This design was run with a modified .lib file in place of the original IHP SG13G2 PDK's. Gate delays, capacitances and power were changed (see the excerpt below), so these are not the results of the original IHP SG13G2. The PDK's .lef, .gds and wire RC files are unchanged.

<file path="src/rtl/arb_types.sv">
// Shared types for the memory arbiter: FSM state encoding and grant identity.
package arb_types;

  typedef enum logic [1:0] {
    IDLE    = 2'd0,
    I_SERVE = 2'd1,
    D_SERVE = 2'd2,
    RESP    = 2'd3
  } arb_state_t;

  typedef enum logic {
    ICACHE = 1'b0,
    DCACHE = 1'b1
  } grant_t;

endpackage

</file>
<file path="src/rtl/arb_select.sv">
// Tie-break between icache and dcache requests. Define ARB_DCACHE_PRIORITY_EN
// to make the dcache win every tie; otherwise ties alternate against last_grant.
module arb_select
  import arb_types::*;
(
  input  logic   i_req,
  input  logic   d_req,
  input  grant_t last_grant,
  output grant_t grant
);

`ifdef ARB_DCACHE_PRIORITY_EN
  localparam bit DCACHE_PRIO = 1'b1;
`else
  localparam bit DCACHE_PRIO = 1'b0;
`endif

  always_comb begin
    grant = ICACHE;
    if (i_req && d_req) begin
      grant = (DCACHE_PRIO || last_grant == ICACHE) ? DCACHE : ICACHE;
    end else if (d_req) begin
      grant = DCACHE;
    end
  end

endmodule

</file>
<file path="src/rtl/mem_arbiter.sv">
// Arbitrates icache and dcache line transactions onto one physical memory port.
// Tie policy is selected by ARB_DCACHE_PRIORITY_EN (see arb_select).
module mem_arbiter
  import arb_types::*;
#(
  parameter int LINE_W = 256,
  parameter int ADDR_W = 32
) (
  input  logic              clk,
  input  logic              rst,
  input  logic              i_pmem_read,
  input  logic [ADDR_W-1:0] i_pmem_address,
  output logic [LINE_W-1:0] i_pmem_rdata,
  output logic              i_pmem_resp,
  input  logic              d_pmem_read,
  input  logic              d_pmem_write,
  input  logic [ADDR_W-1:0] d_pmem_address,
  input  logic [LINE_W-1:0] d_pmem_wdata,
  output logic [LINE_W-1:0] d_pmem_rdata,
  output logic              d_pmem_resp,
  output logic              pmem_read,
  output logic              pmem_write,
  output logic [ADDR_W-1:0] pmem_address,
  output logic [LINE_W-1:0] pmem_wdata,
  input  logic [LINE_W-1:0] pmem_rdata,
  input  logic              pmem_resp,
  output arb_state_t        dbg_state
);

  // Handshake: a cache holds its request level until it sees its one-cycle
  // *_resp; memory holds pmem_read/pmem_write until pmem_resp is sampled high.

  arb_state_t state;
  grant_t     last_grant;
  grant_t     sel;
  logic       i_req;
  logic       d_req;

  assign i_req     = i_pmem_read;
  assign d_req     = d_pmem_read | d_pmem_write;
  assign dbg_state = state;

  arb_select u_select (
    .i_req      (i_req),
    .d_req      (d_req),
    .last_grant (last_grant),
    .grant      (sel)
  );

  always_ff @(posedge clk) begin
    if (rst) begin
      state        <= IDLE;
      last_grant   <= ICACHE;
      pmem_read    <= 1'b0;
      pmem_write   <= 1'b0;
      pmem_address <= '0;
      pmem_wdata   <= '0;
      i_pmem_rdata <= '0;
      d_pmem_rdata <= '0;
      i_pmem_resp  <= 1'b0;
      d_pmem_resp  <= 1'b0;
    end else begin
      i_pmem_resp <= 1'b0;
      d_pmem_resp <= 1'b0;
      case (state)
        IDLE: begin
          if (i_req || d_req) begin
            last_grant <= sel;
            if (sel == DCACHE) begin
              // A write wins over a simultaneous (illegal) read request.
              state        <= D_SERVE;
              pmem_address <= d_pmem_address;
              pmem_wdata   <= d_pmem_wdata;
              pmem_write   <= d_pmem_write;
              pmem_read    <= ~d_pmem_write;
            end else begin
              state        <= I_SERVE;
              pmem_address <= i_pmem_address;
              pmem_write   <= 1'b0;
              pmem_read    <= 1'b1;
            end
          end
        end
        I_SERVE, D_SERVE: begin
          if (pmem_resp) begin
            pmem_read  <= 1'b0;
            pmem_write <= 1'b0;
            state      <= RESP;
            if (state == I_SERVE) begin
              i_pmem_rdata <= pmem_rdata;
              i_pmem_resp  <= 1'b1;
            end else begin
              d_pmem_rdata <= pmem_rdata;
              d_pmem_resp  <= 1'b1;
            end
          end
        end
        RESP:    state <= IDLE;
        default: state <= IDLE;
      endcase
    end
  end

  a_no_dcache_rd_wr: assert property (@(posedge clk) disable iff (rst)
    !(d_pmem_read && d_pmem_write));

endmodule

</file>
<file path="config.mk">
export PLATFORM = ihp-sg13g2
export DESIGN_NAME = mem_arbiter
export DESIGN_NICKNAME = d
export VERILOG_FILES = /design/src/rtl/arb_types.sv /design/src/rtl/arb_select.sv /design/src/rtl/mem_arbiter.sv
export SDC_FILE = /design/constraint.sdc
export NUM_CORES = 2
export LEC_CHECK = 0
export BUFFER_PORTS_ARGS = -buffer_cell sg13g2_buf_2
export CAP_MARGIN = 20
export CORE_MARGIN = 24
export CORE_UTILIZATION = 30
export DETAILED_ROUTE_END_ITERATION = 16
export GPL_TIMING_DRIVEN = 1
export LIB_FILES = /design/modified/sg13g2_stdcell_typ_1p20V_25C.lib
export SETUP_SLACK_MARGIN = 0.1
export SLEW_MARGIN = 20
export SYNTH_ARGS = -nofsm -noshare
export SYNTH_HDL_FRONTEND = slang
export SYNTH_SLANG_ARGS = --single-unit
</file>
<file path="constraint.sdc">
create_clock -name clk -period 1.6 [get_ports clk]
set_input_delay 0.24 -clock clk [delete_from_list [all_inputs] [get_ports clk]]
set_output_delay 0.24 -clock clk [all_outputs]
set_load 0.005 [all_outputs]
</file>
<file path="ihp-sg13g2_excerpts/config.mk">
# Excerpt of ihp-sg13g2/config.mk
# A value set with ?= is a default, which the design's own settings replace.
export DONT_USE_CELLS += \
sg13g2_lgcp_1 \
sg13g2_sighold \
sg13g2_slgcp_1 \
sg13g2_dfrbp_2
export IO_PLACER_V ?= Metal2
export IO_PLACER_H ?= Metal3
export MIN_ROUTING_LAYER    ?= Metal2
export MAX_ROUTING_LAYER    ?= Metal5
</file>
<file path="ihp-sg13g2_excerpts/tech.lef">
# Excerpt of ihp-sg13g2/lef/sg13g2_tech.lef
LAYER Metal2
  TYPE ROUTING ;
  DIRECTION VERTICAL ;
  PITCH 0.48 ;
  WIDTH 0.20 ;
END Metal2
LAYER Metal3
  TYPE ROUTING ;
  DIRECTION HORIZONTAL ;
  PITCH 0.42 ;
  WIDTH 0.20 ;
END Metal3
LAYER Metal4
  TYPE ROUTING ;
  DIRECTION VERTICAL ;
  PITCH 0.48 ;
  WIDTH 0.20 ;
END Metal4
LAYER Metal5
  TYPE ROUTING ;
  DIRECTION HORIZONTAL ;
  PITCH 0.42 ;
  WIDTH 0.20 ;
END Metal5
# Excerpt of ihp-sg13g2/lef/sg13g2_stdcell.lef
SITE CoreSite
  CLASS CORE ;
  SIZE 0.48 BY 3.78 ;
END CoreSite
</file>
<file path="ihp-sg13g2_excerpts/setRC.tcl">
# Excerpt of ihp-sg13g2/setRC.tcl
# kohm/um and pF/um, for estimates until the routed wires are extracted.
set_layer_rc -layer Metal2 -resistance 2.53519E-03 -capacitance 1.69121E-04
set_layer_rc -layer Metal3 -resistance 1.54329E-03 -capacitance 1.82832E-04
set_layer_rc -layer Metal4 -resistance 6.31424E-04 -capacitance 1.66454E-04
set_layer_rc -layer Metal5 -resistance 6.84051E-04 -capacitance 8.57431E-05
set_wire_rc -signal -resistance 2.07259E-03 -capacitance 1.73072E-04
set_wire_rc -clock -resistance 2.48603E-03 -capacitance 1.44812E-04
</file>
<file path="ihp-sg13g2_excerpts/modified/cells.lib">
/* modified .lib: these are not the original PDK's values */
/* An excerpt, not the whole library; the values are the modified ones that the flow read. Cells:
   for some kinds of gate, the type with the most total area after synthesis. It also covers part of
   the worst setup path after layout. Delay tables are given for some arcs of that path, cut to the
   rows and columns near its slews and loads. Of an arc's conditions, only those that set its delay
   on the path are kept. Further tables are examples, with their first few index points only. Other
   cells, attributes and tables are omitted. */
/* /design/modified/sg13g2_stdcell_typ_1p20V_25C.lib (modified) */
library (sg13g2_stdcell_typ_1p20V_25C) {
  delay_model : table_lookup;
  capacitive_load_unit (1,pf);
  leakage_power_unit : "1pW";
  time_unit : "1ns";
  voltage_unit : "1V";
  nom_voltage : 1.2;
  power_lut_template (POWER_7x7ds1) {
    variable_1 : input_transition_time;
    variable_2 : total_output_net_capacitance;
  }
  lu_table_template (TIMING_DELAY_7x7ds1) {
    variable_1 : input_net_transition;
    variable_2 : total_output_net_capacitance;
  }
  power_lut_template (passive_POWER_7x1ds1) {
    variable_1 : input_transition_time;
  }
  cell (sg13g2_a21oi_1) {
    area : 9.072;
    cell_leakage_power : 73.2653;
    pin (Y) {
      direction : "output";
      function : "!((A1*A2)+B1)";
      timing () {
        related_pin : "B1";
        timing_sense : negative_unate;
        timing_type : combinational;
        when : "(A1 * !A2)";
        cell_fall (TIMING_DELAY_7x7ds1) {
          index_1 ("0.0966, 0.174");
          index_2 ("0.001, 0.0234");
          values ( \
            "0.0414056, 0.113292", \
            "0.0523039, 0.145718" \
          );
        }
      }
      internal_power () {
        related_pin : "B1";
        rise_power (POWER_7x7ds1) {
          index_1 ("0.0186, 0.0966");
          index_2 ("0.001, 0.0234, 0.039");
          values ( \
            "0.00242526, 0.00290915, 0.00286451", \
            "0.00236097, 0.00264001, 0.00269195" \
          );
        }
      }
    }
    pin (A1) {
      direction : "input";
      capacitance : 0.00440032;
      rise_capacitance : 0.00435944;
      fall_capacitance : 0.0044412;
    }
    pin (A2) {
      direction : "input";
      capacitance : 0.00445226;
      rise_capacitance : 0.0045199;
      fall_capacitance : 0.00438461;
    }
    pin (B1) {
      direction : "input";
      capacitance : 0.0042023;
      rise_capacitance : 0.00430525;
      fall_capacitance : 0.00409937;
    }
  }
  cell (sg13g2_and3_1) {
    area : 12.7008;
    cell_leakage_power : 68.9311;
    pin (X) {
      direction : "output";
      function : "(A*B*C)";
      timing () {
        related_pin : "A";
        timing_sense : positive_unate;
        timing_type : combinational;
        cell_rise (TIMING_DELAY_7x7ds1) {
          index_1 ("0.0186, 0.0966, 0.174");
          index_2 ("0.001, 0.0234, 0.039");
          values ( \
            "0.0881024, 0.162198, 0.205282", \
            "0.119266, 0.193862, 0.237228", \
            "0.141952, 0.218052, 0.261439" \
          );
        }
      }
    }
    pin (A) {
      direction : "input";
      capacitance : 0.00344858;
      rise_capacitance : 0.0034389;
      fall_capacitance : 0.00345825;
    }
    pin (B) {
      direction : "input";
      capacitance : 0.0034196;
      rise_capacitance : 0.00347688;
      fall_capacitance : 0.00336231;
    }
    pin (C) {
      direction : "input";
      capacitance : 0.00343057;
      rise_capacitance : 0.00350419;
      fall_capacitance : 0.00335696;
    }
  }
  cell (sg13g2_buf_2) {
    area : 9.072;
    pin (X) {
      direction : "output";
      function : "A";
      timing () {
        related_pin : "A";
        timing_sense : positive_unate;
        timing_type : combinational;
        cell_rise (TIMING_DELAY_7x7ds1) {
          index_1 ("0.0186, 0.0966");
          index_2 ("0.001, 0.0468");
          values ( \
            "0.0829811, 0.186779", \
            "0.138392, 0.24379" \
          );
        }
        cell_fall (TIMING_DELAY_7x7ds1) {
          index_1 ("0.0186, 0.0966");
          index_2 ("0.001, 0.0468, 0.078");
          values ( \
            "0.0903506, 0.181401, 0.233405", \
            "0.144046, 0.237021, 0.289151" \
          );
        }
      }
    }
    pin (A) {
      direction : "input";
      capacitance : 0.00377173;
      rise_capacitance : 0.00383472;
      fall_capacitance : 0.00370875;
    }
  }
  cell (sg13g2_buf_8) {
    area : 23.5872;
    cell_leakage_power : 408.687;
    pin (X) {
      direction : "output";
      function : "A";
      timing () {
        related_pin : "A";
        timing_sense : positive_unate;
        timing_type : combinational;
        cell_rise (TIMING_DELAY_7x7ds1) {
          index_1 ("0.0966, 0.174");
          index_2 ("0.001, 0.1872, 0.312");
          values ( \
            "0.138644, 0.248189, 0.312891", \
            "0.175048, 0.287499, 0.352062" \
          );
        }
      }
    }
    pin (A) {
      direction : "input";
      capacitance : 0.0123347;
      rise_capacitance : 0.0125407;
      fall_capacitance : 0.0121287;
    }
  }
  cell (sg13g2_dfrbpq_1) {
    area : 48.9888;
    cell_leakage_power : 199.101;
    pin (Q) {
      direction : "output";
      function : "IQ";
      timing () {
        related_pin : "CLK";
        timing_sense : non_unate;
        timing_type : rising_edge;
        cell_rise (TIMING_DELAY_7x7ds1) {
          index_1 ("0.0186, 0.0966, 0.174");
          index_2 ("0.001, 0.0234");
          values ( \
            "0.121923, 0.172814", \
            "0.151229, 0.202568", \
            "0.171251, 0.222495" \
          );
        }
      }
    }
    pin (CLK) {
      direction : "input";
      capacitance : 0.00307434;
      rise_capacitance : 0.00329598;
      fall_capacitance : 0.00281577;
      internal_power () {
        rise_power (passive_POWER_7x1ds1) {
          index_1 ("0.0186, 0.0966, 0.174");
          values ( \
            "0.0150236, 0.0144983, 0.0145342" \
          );
        }
      }
    }
    pin (D) {
      direction : "input";
      capacitance : 0.00157578;
      rise_capacitance : 0.00156458;
      fall_capacitance : 0.00158699;
    }
    pin (RESET_B) {
      direction : "input";
      capacitance : 0.00564619;
      rise_capacitance : 0.00565721;
      fall_capacitance : 0.005637;
    }
    ff (IQ,IQN) {
      clear : "RESET_B'";
      clocked_on : "CLK";
      next_state : "D";
    }
  }
  cell (sg13g2_dlygate4sd3_1) {
    area : 16.3296;
    pin (X) {
      direction : "output";
      function : "A";
      timing () {
        related_pin : "A";
        timing_sense : positive_unate;
        timing_type : combinational;
        cell_fall (TIMING_DELAY_7x7ds1) {
          index_1 ("0.0186, 0.0966, 0.174");
          index_2 ("0.001, 0.0234");
          values ( \
            "0.531216, 0.646837", \
            "0.595071, 0.710656", \
            "0.648563, 0.764241" \
          );
        }
      }
    }
    pin (A) {
      direction : "input";
      capacitance : 0.00216252;
      rise_capacitance : 0.00213575;
      fall_capacitance : 0.0021893;
    }
  }
  cell (sg13g2_inv_1) {
    area : 5.4432;
    cell_leakage_power : 35.9118;
    pin (Y) {
      direction : "output";
      function : "!(A)";
      timing () {
        related_pin : "A";
        timing_sense : negative_unate;
        timing_type : combinational;
        cell_rise (TIMING_DELAY_7x7ds1) {
          index_1 ("0.0186, 0.0966, 0.174");
          index_2 ("0.001, 0.0234");
          values ( \
            "0.0238551, 0.0984804", \
            "0.0462067, 0.14776", \
            "0.0573728, 0.186795" \
          );
        }
      }
    }
    pin (A) {
      direction : "input";
      capacitance : 0.00352696;
      rise_capacitance : 0.00359062;
      fall_capacitance : 0.00346332;
    }
  }
  cell (sg13g2_nand2_1) {
    area : 7.2576;
    cell_leakage_power : 36.5605;
    pin (Y) {
      direction : "output";
      function : "!(A*B)";
      internal_power () {
        related_pin : "B";
        rise_power (POWER_7x7ds1) {
          index_1 ("0.0186, 0.0966, 0.174");
          index_2 ("0.001, 0.0234, 0.039");
          values ( \
            "0.00168797, 0.00181564, 0.00179428", \
            "0.00155596, 0.00169785, 0.00170234", \
            "0.00165664, 0.00164448, 0.00167659" \
          );
        }
      }
    }
    pin (A) {
      direction : "input";
      capacitance : 0.0041846;
      rise_capacitance : 0.00424508;
      fall_capacitance : 0.00412412;
    }
    pin (B) {
      direction : "input";
      capacitance : 0.00431827;
      rise_capacitance : 0.00448924;
      fall_capacitance : 0.00414729;
    }
  }
  cell (sg13g2_nand2b_2) {
    area : 14.5152;
    pin (Y) {
      direction : "output";
      function : "!(!A_N*B)";
      timing () {
        related_pin : "A_N";
        timing_sense : positive_unate;
        timing_type : combinational;
        cell_rise (TIMING_DELAY_7x7ds1) {
          index_1 ("0.0966, 0.174");
          index_2 ("0.001, 0.0468");
          values ( \
            "0.135216, 0.222103", \
            "0.168767, 0.25708" \
          );
        }
      }
    }
    pin (A_N) {
      direction : "input";
      capacitance : 0.00318954;
      rise_capacitance : 0.00323653;
      fall_capacitance : 0.00314256;
    }
    pin (B) {
      direction : "input";
      capacitance : 0.00814271;
      rise_capacitance : 0.00827715;
      fall_capacitance : 0.00800826;
    }
  }
  cell (sg13g2_nor2_1) {
    area : 7.2576;
    cell_leakage_power : 33.1694;
    pin (Y) {
      direction : "output";
      function : "!(A+B)";
    }
    pin (A) {
      direction : "input";
      capacitance : 0.00340556;
      rise_capacitance : 0.00337364;
      fall_capacitance : 0.00343748;
    }
    pin (B) {
      direction : "input";
      capacitance : 0.00326935;
      rise_capacitance : 0.0033519;
      fall_capacitance : 0.00318678;
    }
  }
  cell (sg13g2_nor3_2) {
    area : 16.3296;
    pin (Y) {
      direction : "output";
      function : "!(A+B+C)";
      timing () {
        related_pin : "B";
        timing_sense : negative_unate;
        timing_type : combinational;
        cell_rise (TIMING_DELAY_7x7ds1) {
          index_1 ("0.0966, 0.174, 0.3294");
          index_2 ("0.001, 0.0468, 0.078");
          values ( \
            "0.0937058, 0.313412, 0.458094", \
            "0.108995, 0.340909, 0.485866", \
            "0.127908, 0.39341, 0.541914" \
          );
        }
      }
    }
    pin (A) {
      direction : "input";
      capacitance : 0.00645085;
      rise_capacitance : 0.00637718;
      fall_capacitance : 0.00652453;
    }
    pin (B) {
      direction : "input";
      capacitance : 0.00644202;
      rise_capacitance : 0.00644017;
      fall_capacitance : 0.00644385;
    }
    pin (C) {
      direction : "input";
      capacitance : 0.00624047;
      rise_capacitance : 0.00643233;
      fall_capacitance : 0.0060486;
    }
  }
  cell (sg13g2_o21ai_1) {
    area : 9.072;
    cell_leakage_power : 106.378;
    pin (Y) {
      direction : "output";
      function : "!((A1+A2)*B1)";
      timing () {
        related_pin : "A1";
        timing_sense : negative_unate;
        timing_type : combinational;
        cell_rise (TIMING_DELAY_7x7ds1) {
          index_1 ("0.0186, 0.0966");
          index_2 ("0.001, 0.0234");
          values ( \
            "0.0795414, 0.266116", \
            "0.113464, 0.304678" \
          );
        }
      }
    }
    pin (A1) {
      direction : "input";
      capacitance : 0.00364127;
      rise_capacitance : 0.00374131;
      fall_capacitance : 0.00354123;
    }
    pin (A2) {
      direction : "input";
      capacitance : 0.00360785;
      rise_capacitance : 0.00380974;
      fall_capacitance : 0.00340595;
    }
    pin (B1) {
      direction : "input";
      capacitance : 0.0034664;
      rise_capacitance : 0.00356359;
      fall_capacitance : 0.00336921;
    }
  }
  cell (sg13g2_or2_1) {
    area : 9.072;
    cell_leakage_power : 80.4265;
    pin (X) {
      direction : "output";
      function : "(A+B)";
      timing () {
        related_pin : "A";
        timing_sense : positive_unate;
        timing_type : combinational;
        cell_rise (TIMING_DELAY_7x7ds1) {
          index_1 ("0.0186, 0.0966");
          index_2 ("0.001, 0.0234");
          values ( \
            "0.0552394, 0.119894", \
            "0.0916598, 0.156827" \
          );
        }
      }
    }
    pin (A) {
      direction : "input";
      capacitance : 0.00311063;
      rise_capacitance : 0.00309872;
      fall_capacitance : 0.00312252;
    }
    pin (B) {
      direction : "input";
      capacitance : 0.00289437;
      rise_capacitance : 0.00295969;
      fall_capacitance : 0.00282904;
    }
  }
  cell (sg13g2_tiehi) {
    area : 7.2576;
    cell_leakage_power : 31.9364;
    pin (L_HI) {
      direction : "output";
      function : "1";
    }
  }
}
</file>
# results with the modified .lib
== Cells and area after synthesis, for the excerpt's cell types ==
{| class="wikitable"
|+ Instances and area
! cell type !! number !! area of all instances (sq um)
|-
| dfrbpq_1 || 807 || 39,534.0
|-
| nand2_1 || 1,369 || 9,935.7
|-
| a21oi_1 || 637 || 5,778.9
|-
| buf_8 || 57 || 1,344.5
|-
| buf_2 || 90 || 816.5
|-
| o21ai_1 || 33 || 299.4
|-
| nor2_1 || 5 || 36.3
|-
| and3_1 || 2 || 25.4
|-
| inv_1 || 3 || 16.3
|-
| or2_1 || 1 || 9.1
|-
| tiehi || 1 || 7.3
|-
| types not in the excerpt (16) || 551 || 7,335.6
|-
| total || 3,556 || 65,138.8
|}

== Cell delays on the worst setup path of the routed design ==
With extracted wires. A load is pins plus wire; the timer also models wire resistance, so a delay can differ from the table's value at that load.

* Path type: input -> register
* Arrival at the input port: 0.2400 ns

{| class="wikitable"
|+ Arcs
! cell type !! timing arc !! edge in and out !! input wire delay (ns) !! input transition (ns) !! output load (pF) !! arc delay (ns)
|-
| buf_2 || A to X || fall to fall || 0.0001 || 0.0002 || 0.0132 || 0.1017
|-
| dlygate4sd3_1 || A to X || fall to fall || 0.0001 || 0.0469 || 0.0092 || 0.5969
|-
| buf_1 || A to X || fall to fall || 0.0002 || 0.0811 || 0.0224 || 0.1962
|-
| nor3_2 || B to Y || fall to rise || 0.0006 || 0.1155 || 0.0136 || 0.1588
|-
| nand2b_2 || A_N to Y || rise to rise || 0.0002 || 0.1315 || 0.0320 || 0.2094
|-
| buf_8 || A to X || rise to rise || 0.0004 || 0.1140 || 0.0616 || 0.1822
|-
| buf_2 || A to X || rise to rise || 0.0015 || 0.0675 || 0.0412 || 0.2092
|-
| a21oi_1 || B1 to Y || rise to fall || 0.0006 || 0.1379 || 0.0086 || 0.0755
|-
| a21oi_1 || A2 to Y || fall to rise || 0.0001 || 0.0685 || 0.0084 || 0.1106
|}

* Arrival: 2.0844 ns
* Required time: 2.1491 ns
* Setup slack: 0.0647 ns

# results with the modified .lib
==> qor.csv <==
stage,metric,value,unit
place,Post-DP Area,87200,um2
place,Setup WS pre-CTS,-0.809,ns
place,RePlAce Congestion,0.714,
logic_synthesis,post-synthesis sequential area ratio,60.7,%
floorplanning,core region area,215000,um2
clock_network,H-tree depth,4,
worst_setup_path,CP top delay family,buffers and inverters,
clock_network,CTS Buf Count,118,
timing,Setup Viol. Count Final,0,
logic_synthesis,prevailing post-synth register cell,dfrbpq_1,
logic_synthesis,Seq cells post-synth,807,
worst_setup_path,Crit path largest cell delay,0.60,ns
timing,final number of max-transition violations,0,
run_status,failing checks,max-fanout violations,
global_routing,vias in the first global route,37108,
logic_synthesis,synth cell count leaders,"1369 x nand2_1, 807 x dfrbpq_1, 637 x a21oi_1",
route,Vias,37539,
route,DR WL/cell,39.4,um
global_routing,gr usage total,12.3,%
clock_network,CTS tree,done,
timing,final setup margin,0.0647,ns
route,total routed wirelength,266000,um
route,via/cell ratio,5.55,
timing,Max-Slew Margin vs Limit,78.6,%
timing,post-layout min period,1.54,ns
logic_synthesis,synthesized area per cell,18.3,um2
logic_synthesis,xor/xnor share of the synthesized area,0,%
floorplanning,cell row count,122,
final_layout,share of layout cells above drive strength 1,37.9,%
run_status,status,"finished, violations left",
power_and_ir_drop,power density cells,635,nW/um2
worst_setup_path,Crit Path Category,in -> reg,
floorplanning,Die Wd,514,um
place,DP Wirelength,213000,um
logic_synthesis,Yosys top cell area share,60.7,%
timing,post-route clock period utilization,96.0,%
worst_setup_path,"Data required, critical path",2.15,ns
floorplanning,num tapcells,0,
logic_synthesis,Compound-Gate Fraction of Synth Area,13.8,%
logic_synthesis,post-synthesis mux area share,0,%
clock_network,Clk Tree Root Cell,buf_16,
worst_setup_path,Crit-path slowest cell,dlygate4sd3_1,
clock_network,Max Root-Sink Buffers,3,
global_routing,grt ovf,0,
power_and_ir_drop,Leak,4250,nW
final_layout,Filler Cell Count,11723,
power_and_ir_drop,"Power, Total",67.7,mW
logic_synthesis,Yosys warning total,1,
timing,worst-margin pin slew,0.537,ns
clock_network,Skew-Pair Late Insertion Delay,0.67,ns
floorplanning,die area,264000,um2
floorplanning,starting density of the core,30.3,%
worst_setup_path,Max Fanout on Critical Path,8,
floorplanning,height of the die,514,um
worst_setup_path,WP buf/inv,5,
place,Placed Cells incl. Taps,6029,
final_layout,Area Overhead vs Synth,63.7,%
logic_synthesis,synth top area cells,"dfrbpq_1 61%, nand2_1 15%, a21oi_1 8.9%",
final_layout,Nets,7326,
final_layout,fin util,49.7,%
power_and_ir_drop,VDD IR max,14.7,mV
final_layout,Post-Layout Cell Count,6762,
logic_synthesis,Unique masters post-synth,27,
job,maxcap violations,0,
logic_synthesis,cell count after synthesis,3556,
worst_setup_path,startpoint types,primary input,
clock_network,Worst-path clk slew,0.04,ns
final_layout,fin area,107000,um2
route,Iter 0 DRT Violations,2745,
route,wl on Metal2,138000,um
global_routing,first-pass GRT wire length,351000,um
worst_setup_path,CP cell instances,buf_2 -> dlygate4sd3_1 -> buf_1 -> nor3_2 -> nand2b_2 -> buf_8 -> buf_2 -> a21oi_1 -> a21oi_1,
route,ANT nets after route,0,
route,DR pass1 iterations,5,
timing,worst clock skew,0.00968,ns
route,Metal3 wire len,109000,um
timing,Hold WS,0.181,ns
logic_synthesis,most numerous cell in the Yosys netlist,nand2_1,
timing,unrepaired setup endpoints after global routing,true,
clock_network,CTS sink cnt,807,
route,DR DRC count,0,
logic_synthesis,largest family of logic cells by synthesized area,simple AND/OR/NAND/NOR gates,
logic_synthesis,Simple-Gate Fraction of Synth Area,18.9,%
route,Metal4 routed WL,18400,um
timing,maximum clock rate,651,MHz
hold_path,worst min-delay path category,in -> reg,
logic_synthesis,Yosys top cell by area,dfrbpq_1,
floorplanning,IO Pins,1388,
global_routing,largest net degree at the start of global routing,17,
timing,Fin. Hold Viols,0,
logic_synthesis,Mapped Area,65100,um2
worst_setup_path,CP arrival,2.08,ns
route,max layer used,Metal5,
timing,pins over their fanout limit,1,
global_routing,initial antenna violation count,23,
place,port bufs,1387,
worst_setup_path,CP Capture Type,flop,
timing,Final TNS setup,0,ns
-- cell usage in the layout (no fill, tap or decap), types with 5 or more instances in the layout --
cell              n
a21oi_1         598
a21oi_2         239
antennanp         8
buf_1           148
buf_16          213
buf_2          1490
buf_4            52
buf_8           193
dfrbpq_1        805
dlygate4sd3_1   578
nand2_1        1204
nand2_2         366
nor2_1            5
o21ai_1          33
tiehi           807
-- worst register-to-register path, stage delays in order, from the launching register on --
cell and delay (ns):
dfrbpq_2 0.20, nor2_2 0.11, and3_2 0.20, buf_16 0.17, buf_16 0.17, buf_2 0.25
nand2_1 0.18, a21oi_1 0.13
-- where the power goes --
group / total, mW / switching, mW / internal, mW
logic: 9.70 / 5.44 / 4.26
registers: 40.4 / 0.809 / 39.6
clock network: 17.6 / 7.47 / 10.1
-- repair_timing --
action,in CTS,in global routing
gates cloned,0,0
hold endpoints to repair,802,0
pin swaps,9,151
hold buffers,578,0
endpoints found under the setup margin,724,585
setup buffers,11,11
resized for setup,167,339
-- layer usage --
metal,GRT usage [%],vias up
Metal2,30.6,17986
Metal5,0.0509,-
Metal3,18.3,1658
Metal4,1.41,71
Metal1,-,17824
-- area by class of cell --
type / count / area, um2 / share of cell area [%]
Sequential cell: 807 / 39500 / 37.1
Timing Repair Buffer: 2544 / 33100 / 31.1
Multi-Input combinational cell: 2462 / 22200 / 20.8
Clock buffer: 130 / 5860 / 5.49
Tie cell: 807 / 5860 / 5.49
Antenna cell: 8 / 43.5 / 0.0408
Inverter: 4 / 27.2 / 0.0255
-- logic make-up (layout without fill, tap and decap cells) --
logic type / count (synthesis) / in the layout
other cells: 1 / 815
compound gates: 872 / 872
flops: 807 / 807
buf+inv: 286 / 2678
simple gates: 1590 / 1590
-- final timing paths --
path	cells past startpoint	startpoint	endpoint	slack, ns
worst max-delay path	9	d_pmem_write	pmem_address[12]$_SDFFE_PP0P_	0.06
worst min-delay path	6	d_pmem_read	pmem_read$_SDFFE_PP0P_	0.18
worst max register to register	7	dbg_state[0]$_SDFFE_PP0P_	pmem_wdata[220]$_SDFFE_PP0P_	0.08
worst min register to register	2	i_pmem_rdata[241]$_SDFFE_PP0P_	i_pmem_rdata[241]$_SDFFE_PP0P_	0.27
-- state kept, by name (all words and copies together) (netlist names) --
name	flops
d_pmem_rdata	256
d_pmem_resp	1
dbg_state	2
i_pmem_rdata	256
i_pmem_resp	1
last_grant	1
pmem_address	32
pmem_read	1
pmem_wdata	256
pmem_write	1
(Power assumes the default switching activity.)
